`config.mk`:
```
export PLATFORM = asap7
export DESIGN_NAME = uart_cmd_bridge
export DESIGN_NICKNAME = d
export VERILOG_FILES = /design/src/rtl/uart_cmd_bridge.sv
export SDC_FILE = /design/constraint.sdc
export NUM_CORES = 1
export LEC_CHECK = 0
export ABC_CLOCK_PERIOD_IN_PS = 270
export BUFFER_PORTS_ARGS = -buffer_cell BUFx2_ASAP7_75t_R
export CORE_ASPECT_RATIO = 0.7
export CORE_MARGIN = 1.5
export CORE_UTILIZATION = 57
export CORNER = BC
export DETAILED_ROUTE_END_ITERATION = 16
export PLACE_DENSITY = 0.86
export SYNTH_ARGS = -nofsm -noshare
export SYNTH_HDL_FRONTEND = slang
export SYNTH_SLANG_ARGS = --single-unit
```
`constraint.sdc`:
```
# times in ps, capacitances in fF
create_clock -name clk -period 270 [get_ports clk]
set_input_delay 54 -clock clk [delete_from_list [all_inputs] [get_ports clk]]
set_output_delay 54 -clock clk [all_outputs]
set_load 2 [all_outputs]
```
`src/rtl/uart_cmd_bridge.sv`:
```
// uart_cmd_bridge: decodes 'W'/'R' byte commands from a UART receiver,
// performs one register-bus access per command and returns one response byte.
module uart_cmd_bridge #(
    parameter int         TIMEOUT_CYCLES = 500000,
    parameter logic [7:0] ACK_BYTE       = 8'h4B,
    parameter logic [7:0] NAK_BYTE       = 8'h3F
) (
    input  logic       clk,
    input  logic       rst_n,
    input  logic [7:0] rx_data,
    input  logic       rx_ok,
    output logic [7:0] tx_data,
    output logic       tx_send,
    input  logic       tx_busy,
    output logic [7:0] bus_addr,
    output logic [7:0] bus_wdata,
    output logic       bus_we,
    output logic       bus_re,
    input  logic [7:0] bus_rdata,
    output logic       busy,
    output logic       cmd_err
);

    localparam int              CNT_W    = (TIMEOUT_CYCLES < 1) ? 1 : $clog2(TIMEOUT_CYCLES + 1);
    localparam logic [CNT_W-1:0] CNT_LAST = CNT_W'(TIMEOUT_CYCLES - 1);
    localparam logic [CNT_W-1:0] CNT_MAX  = CNT_W'(TIMEOUT_CYCLES);
    localparam logic [7:0]       OP_WRITE = 8'h57;
    localparam logic [7:0]       OP_READ  = 8'h52;

    typedef enum logic [2:0] {
        IDLE,
        GET_ADDR,
        GET_DATA,
        BUS_WR,
        BUS_RD,
        RD_CAP,
        TX_REQ,
        TX_WAIT
    } state_t;

    state_t           state;
    state_t           next_state;
    logic             op_write;
    logic             op_write_nxt;
    logic [CNT_W-1:0] count;
    logic [7:0]       tx_data_nxt;
    logic [7:0]       bus_addr_nxt;
    logic [7:0]       bus_wdata_nxt;
    logic             err_nxt;

    // State and latched-opcode registers.
    always_ff @(posedge clk or negedge rst_n) begin
        if (!rst_n) begin
            state    <= IDLE;
            op_write <= 1'b0;
        end else begin
            state    <= next_state;
            op_write <= op_write_nxt;
        end
    end

    // Next-state decode plus the next value of every registered output.
    always_comb begin
        next_state    = state;
        op_write_nxt  = op_write;
        tx_data_nxt   = tx_data;
        bus_addr_nxt  = bus_addr;
        bus_wdata_nxt = bus_wdata;
        err_nxt       = 1'b0;
        case (state)
            IDLE: begin
                if (rx_ok) begin
                    if ((rx_data == OP_WRITE) || (rx_data == OP_READ)) begin
                        next_state   = GET_ADDR;
                        op_write_nxt = (rx_data == OP_WRITE);
                    end else begin
                        next_state  = TX_REQ;
                        tx_data_nxt = NAK_BYTE;
                        err_nxt     = 1'b1;
                    end
                end
            end
            GET_ADDR: begin
                if (rx_ok) begin
                    bus_addr_nxt = rx_data;
                    next_state   = op_write ? GET_DATA : BUS_RD;
                end else if (count >= CNT_LAST) begin
                    next_state = IDLE;
                    err_nxt    = 1'b1;
                end
            end
            GET_DATA: begin
                if (rx_ok) begin
                    bus_wdata_nxt = rx_data;
                    next_state    = BUS_WR;
                end else if (count >= CNT_LAST) begin
                    next_state = IDLE;
                    err_nxt    = 1'b1;
                end
            end
            BUS_WR: begin
                tx_data_nxt = ACK_BYTE;
                next_state  = TX_REQ;
                err_nxt     = rx_ok;
            end
            BUS_RD: begin
                next_state = RD_CAP;
                err_nxt    = rx_ok;
            end
            RD_CAP: begin
                tx_data_nxt = bus_rdata;
                next_state  = TX_REQ;
                err_nxt     = rx_ok;
            end
            TX_REQ: begin
                if (tx_send) begin
                    next_state = TX_WAIT;
                end
                err_nxt = rx_ok;
            end
            TX_WAIT: begin
                if (!tx_busy) begin
                    next_state = IDLE;
                end
                err_nxt = rx_ok;
            end
            default: begin
                next_state = IDLE;
            end
        endcase
    end

    // Registered outputs; strobes are derived from the state being entered.
    always_ff @(posedge clk or negedge rst_n) begin
        if (!rst_n) begin
            tx_data   <= 8'h00;
            tx_send   <= 1'b0;
            bus_addr  <= 8'h00;
            bus_wdata <= 8'h00;
            bus_we    <= 1'b0;
            bus_re    <= 1'b0;
            busy      <= 1'b0;
            cmd_err   <= 1'b0;
        end else begin
            tx_data   <= tx_data_nxt;
            tx_send   <= (next_state == TX_REQ) && !tx_busy;
            bus_addr  <= bus_addr_nxt;
            bus_wdata <= bus_wdata_nxt;
            bus_we    <= (next_state == BUS_WR);
            bus_re    <= (next_state == BUS_RD);
            busy      <= (next_state != IDLE);
            cmd_err   <= err_nxt;
        end
    end

    // Inter-byte idle counter; cleared by any byte or state change, saturates.
    always_ff @(posedge clk or negedge rst_n) begin
        if (!rst_n) begin
            count <= '0;
        end else if (rx_ok || (next_state != state) ||
                     !((state == GET_ADDR) || (state == GET_DATA))) begin
            count <= '0;
        end else if (count != CNT_MAX) begin
            count <= count + 1'b1;
        end
    end

endmodule

```
Word level (Yosys, flattened, before mapping):

Index checks and enable logic that the tools add are counted.

* register bits after elaboration: 52
* latch bits: 0
* RAM bits: 0
* ROM bits: 0
* output and inout bits: 29
* logic and storage cells: 66
* memories: 0

* add/sub/neg operators: 1
* multiply operators: 0
* div/mod/pow operators: 0
* magnitude comparators: 1
* eq/ne operators: 16
* shift operators: 0
* muxes and demuxes: 19
* bitwise logic cells: 0
* reductions and logical operators: 18

Operator list (count)
* $mux W19: 2
* $mux W3: 8
* $pmux W8 S3: 1
* $pmux W3 S7: 1
* $add A19 B1 Y19 const B: 1
* $ge A19 B19 Y1 const B: 1
* $ne A19 B19 Y1 const B: 1
* $eq A3 B3 Y1 const B: 6
* $eq A8 B7 Y1 const B: 2
* $mux W8: 2
* $eq A3 B2 Y1 const B: 3
* $reduce_and A3 Y1: 2
* $reduce_bool A3 Y1: 2
* $reduce_or A5 Y1: 1
* $logic_or A1 B1 Y1: 4
* $mux W1: 4
* $ne A2 B2 Y1 const B: 2
* $reduce_and A2 Y1: 2
* $reduce_or A2 Y1: 2
* $eq A3 B1 Y1 const B: 1
* $logic_not A3 Y1: 1
* $ne A3 B3 Y1: 1
* $pmux W1 S3: 1
* $logic_not A1 Y1: 2
* other kinds (2): 2

Logic depth before layout (Yosys ltp):

* depth in word-level cells: 9
* depth in mapped cells: 7
* depth with buffers taken out: 6

Worst setup path before layout:

OpenSTA, ideal clock, no wires.

* kind: register to register
* start point: register count[0]
* end point: register count[18]
* library setup time: 14.9 ps
* arrival: 218.2 ps
* data required time: 255.1 ps
* path slack: 36.9 ps
* stages on the path, launching flop included: 8
* path buffers: 1
* period minus slack after synthesis: 233.1 ps
* cell sequence: DFFASRHQNx1 -> OR4x1 -> OR3x1 -> BUFx3 -> OR4x1 -> NOR2x1 -> XNOR2x2 -> AND4x2

* word-level cells in the longest chain between the ends: 8
* elaborated cells between the ends (all ways): 13
* classes of those cells: 1 x add/sub; 1 x order compare; 2 x eq/ne; 6 x mux; 3 x reduce/logical

RTL lines
* start: declaration: RTL line 45 `logic [CNT_W-1:0] count;`
* start signal: assignment: RTL line 164 `count <= count + 1'b1;`
* $ge A19 B19 Y1: RTL line 87, 96
* $mux W3: RTL line 87, 96
* $mux W3, on equally long branches: RTL line 84, 93
* $pmux W3 S7: RTL line 70 `case (state)`
* $ne A3 B3 Y1: RTL line 160 `end else if (rx_ok || (next_state != state) ||`
* $logic_or A1 B1 Y1 (2 in series): RTL line 160
* $mux W19 / $reduce_bool A2 Y1 (equally long branches)

Parallel ways exist; a longest one is shown, timed or not. The select of a mux whose other input is x is not followed.
A chain may end at the register's enable or synchronous reset.

Worst setup path after layout:

* start point: register state[1]
* end point: register count[10]

* word-level cells in the longest chain between the ends: 7
* elaborated cells between the ends (all ways): 23
* classes of those cells: 8 x eq/ne; 8 x mux; 7 x reduce/logical

RTL lines
* start: declaration: RTL line 41 `state_t state;`
* start signal: assignment: RTL line 57 `state <= next_state;`
* $eq A3 B3 Y1 (tied with other cells): RTL line 70
* $reduce_or A2 Y1 (no source line) (tied with other cells)
* $pmux W3 S7: RTL line 70
* $ne A3 B3 Y1: RTL line 160
* $logic_or A1 B1 Y1: RTL line 160
* $logic_or A1 B1 Y1 (*): RTL line 160
* $mux W19 / $reduce_bool A2 Y1 (equally long branches)

Every way passes the cells marked *; elsewhere a longest branch is shown, timed or not.

==> flow_summary.toml <==
[detailed_routing]
route.m3.wl_um = 332
top_layer_used = "M5"
drt-m2-wl_um = 309
first_iter_violations = 87
drt_pass1_iterations = 4
vias = 2984
wl_um = 784
wire_per_inst_um = 1.823
ant_nets = 0
drc = 0
wl_m4_um = 106
via_per_inst = 6.940

[logic_synthesis]
avgSynthCellArea_sq_um = 0.1453
synth-seq-cells = 52
postSynthCellCount = 277
ys_warn_count = 1
synth_top_area_frac = 0.4897
synthTopCellsByArea = "DFFASRHQNx1 49%, INVx1 5.0%, AO21x1 4.8%, OA21x2 3.8%, XOR2x2 3.6%"
synth_top_cell_by_area = "DFFASRHQNx1"
synth.distinct_cells = 33
netlist_area_sq_um = 40.26
seq_area_frac_synth = 0.4897

[floorplan]
pin_count = 49
dieArea_sq_um = 130.8
coreArea_sq_um = 67.43
fp.dieW_um = 13.04
start_util = 0.5970
die_h_um = 10.03
rows = 25

[global_route]
grt_pass1_vias = 2600
grt_overflow = 0
grt_pass1_wl_um = 1254
grt_usage = 0.07393
grt_max_degree = 53

[power]
p_per_area_nw_per_um2 = 24170
power_leakage_nw = 22.08
power_mw = 1.158
ir_drop_mv = 8.706

[cts]
cts.path.max_buffers = 2
cts.sinks = 52
cts_buffers = 5
hold_buffers = 0
cts_setup_buffers = 0
path_clk_slew_ps = 35
worstSkewPairLatency_ps = 43
cts_resized = 0
cts_tree = "built"
htreeDepth = 2
cts_root_buf = "BUFx2"

[timing]
fin_tns_setup_ps = 0
drv_slew = 0
max_freq_ghz = 3.927
setup_viol = 0
worstMarginPinSlew_ps = 178.2
hold_violations = 0
grt_setup_unrepaired = "no"
finClkSkew_ps = 4.485
fin_crit_sh = 0.9431
fin_crit_ps = 254.6
slew_headroom = 0.4431

[worst_setup_path]
worst_ep_required_time_ps = 299
critPathMaxStageDelay_ps = 65
endpoint_kind = "register"
crit_type = "register to register"
cp_max_fo = 19
path_cells = "AND2x2 > AND3x1 > AND4x1 > AO221x1 > OR4x2 > AND5x1"
start_kind = "register"
path_buf_inv = 0
cp_slowest_cell = "DFFASRHQNx1"
rrSetupSlack_ps = 15
r2r_cells = 6
worstPathArrival_ps = 284
r2r_end = "count[10]"
reg2reg_from = "state[1]"
path_delay_family = "simple AND/OR/NAND/NOR gates"

[run_status]
status = "finished clean"

[layout]
nNetsFinal = 399
antennaDiodeCount = 0
finish.utilization = 0.7107
fillerInstances = 352
syn2layout_area_growth_pct = 19.05
mostFrequentLayoutCells = "53 x BUFx2, 52 x DFFASRHQNx1, 52 x TIEHIx1"
final_common_cell = "BUFx2"
drive_gt1_frac = 0.3026
fin_area_sq_um = 47.92

[worst_hold_path]
holdPathStages = 3
min_path_type = "primary input to register"
min_from = "bus_rdata[7]"
hold-path-endpoint = "tx_data[7]"

[placement]
gp_congestion = 0.5669
detailed_place_hpwl_um = 607.9
postPlaceCellArea_sq_um = 47.17
portBuffers = 48

[job]
drv_cap = 0
[kinds of logic after synthesis]
family	count (synthesis)	synth area share
flip-flops	52	0.4897
AND/OR/NAND/NOR	94	0.2253
buffers and inverters	58	0.07425
other	1	0.001087
AO/OA/AOI/OAI	61	0.1659
XOR/XNOR	11	0.04382
[how the worst max path moves through the flow]
stage / cells after the start / slack (ps) / endpoint / start
2_1_floorplan: 7 / 37 / count[18] / count[0]
3_3_place_gp: 7 / 27 / count[11] / rx_data[3]
3_5_place_dp: 7 / 26 / count[4] / state[1]
4_1_cts: 7 / 19 / count[4] / state[1]
5_1_grt: 7 / 8 / count[4] / state[1]
6_report: 6 / 15 / count[10] / state[1]
[layer usage]
layer | vias up | global-route usage
M6 | 0 | 0
M5 | 0 | 0.02106
M7 | - | 0
M1 | 1100 | -
M4 | 31 | 0.02249
M2 | 1596 | 0.1901
M3 | 257 | 0.1298
[synth_stat cells]
library cell	number
AND2x2	3
AND2x4	1
AND3x1	12
AND3x2	1
AND4x1	6
AND4x2	9
AND5x1	8
AO21x1	22
AO221x1	3
AO22x1	2
AOI211x1	1
AOI21x1	5
BUFx2	9
BUFx3	2
BUFx6f	1
DFFASRHQNx1	52
INVx1	46
NAND2x1	15
NOR2x1	13
OA211x2	1
OA21x2	15
OA22x2	3
OA31x2	1
OAI21x1	6
OAI22x1	2
OR2x2	5
OR3x1	10
OR4x1	9
OR4x2	1
OR5x1	1
TIEHIx1	1
XNOR2x2	2
XOR2x2	9
[final cells by class]
cell class	count	area, sq um	share of cell area
flip-flops and latches	52	19.71	0.4113
multi-input cells	166	17.51	0.3654
repair buffers	56	4.199	0.08762
tie cells	52	2.274	0.04746
inverters	46	2.012	0.04198
well taps	50	1.458	0.03042
clock buffers	6	0.5978	0.01247
clock inverters	2	0.1604	0.003347
[where the power goes]
part / switching [mW] / total (mW) / internal (mW)
sequential: 0.0577 / 0.409 / 0.351
combinational: 0.320 / 0.599 / 0.279
clock: 0.0953 / 0.151 / 0.0556
[flip-flops by register name, indices dropped and copies added (netlist names), 3 cells and up]
name and flops:
bus_addr 8, bus_wdata 8, count 19, state 3
tx_data 8
[through the flow]
| stage | setup WS [ps] | cells | hold slack (ps) |
|---|---|---|---|
| after floorplan | 36.88 | 328 | 37.10 |
| after global placement | 27.30 | 422 | 38.82 |
| after detailed placement | 25.90 | 422 | 39.08 |
| after CTS | 19.10 | 430 | 16.78 |
| after global routing | 7.818 | 430 | 15.51 |
| final | 15.37 | 430 | 16.97 |
[worst register-to-register path, stage by stage (launching register included)]
cell         delay [ps]
DFFASRHQNx1          65
AND2x2               23
AND3x1               20
AND4x1               30
AO221x1              31
OR4x2                33
AND5x1               40
Power figures use the tool's default switching activity.
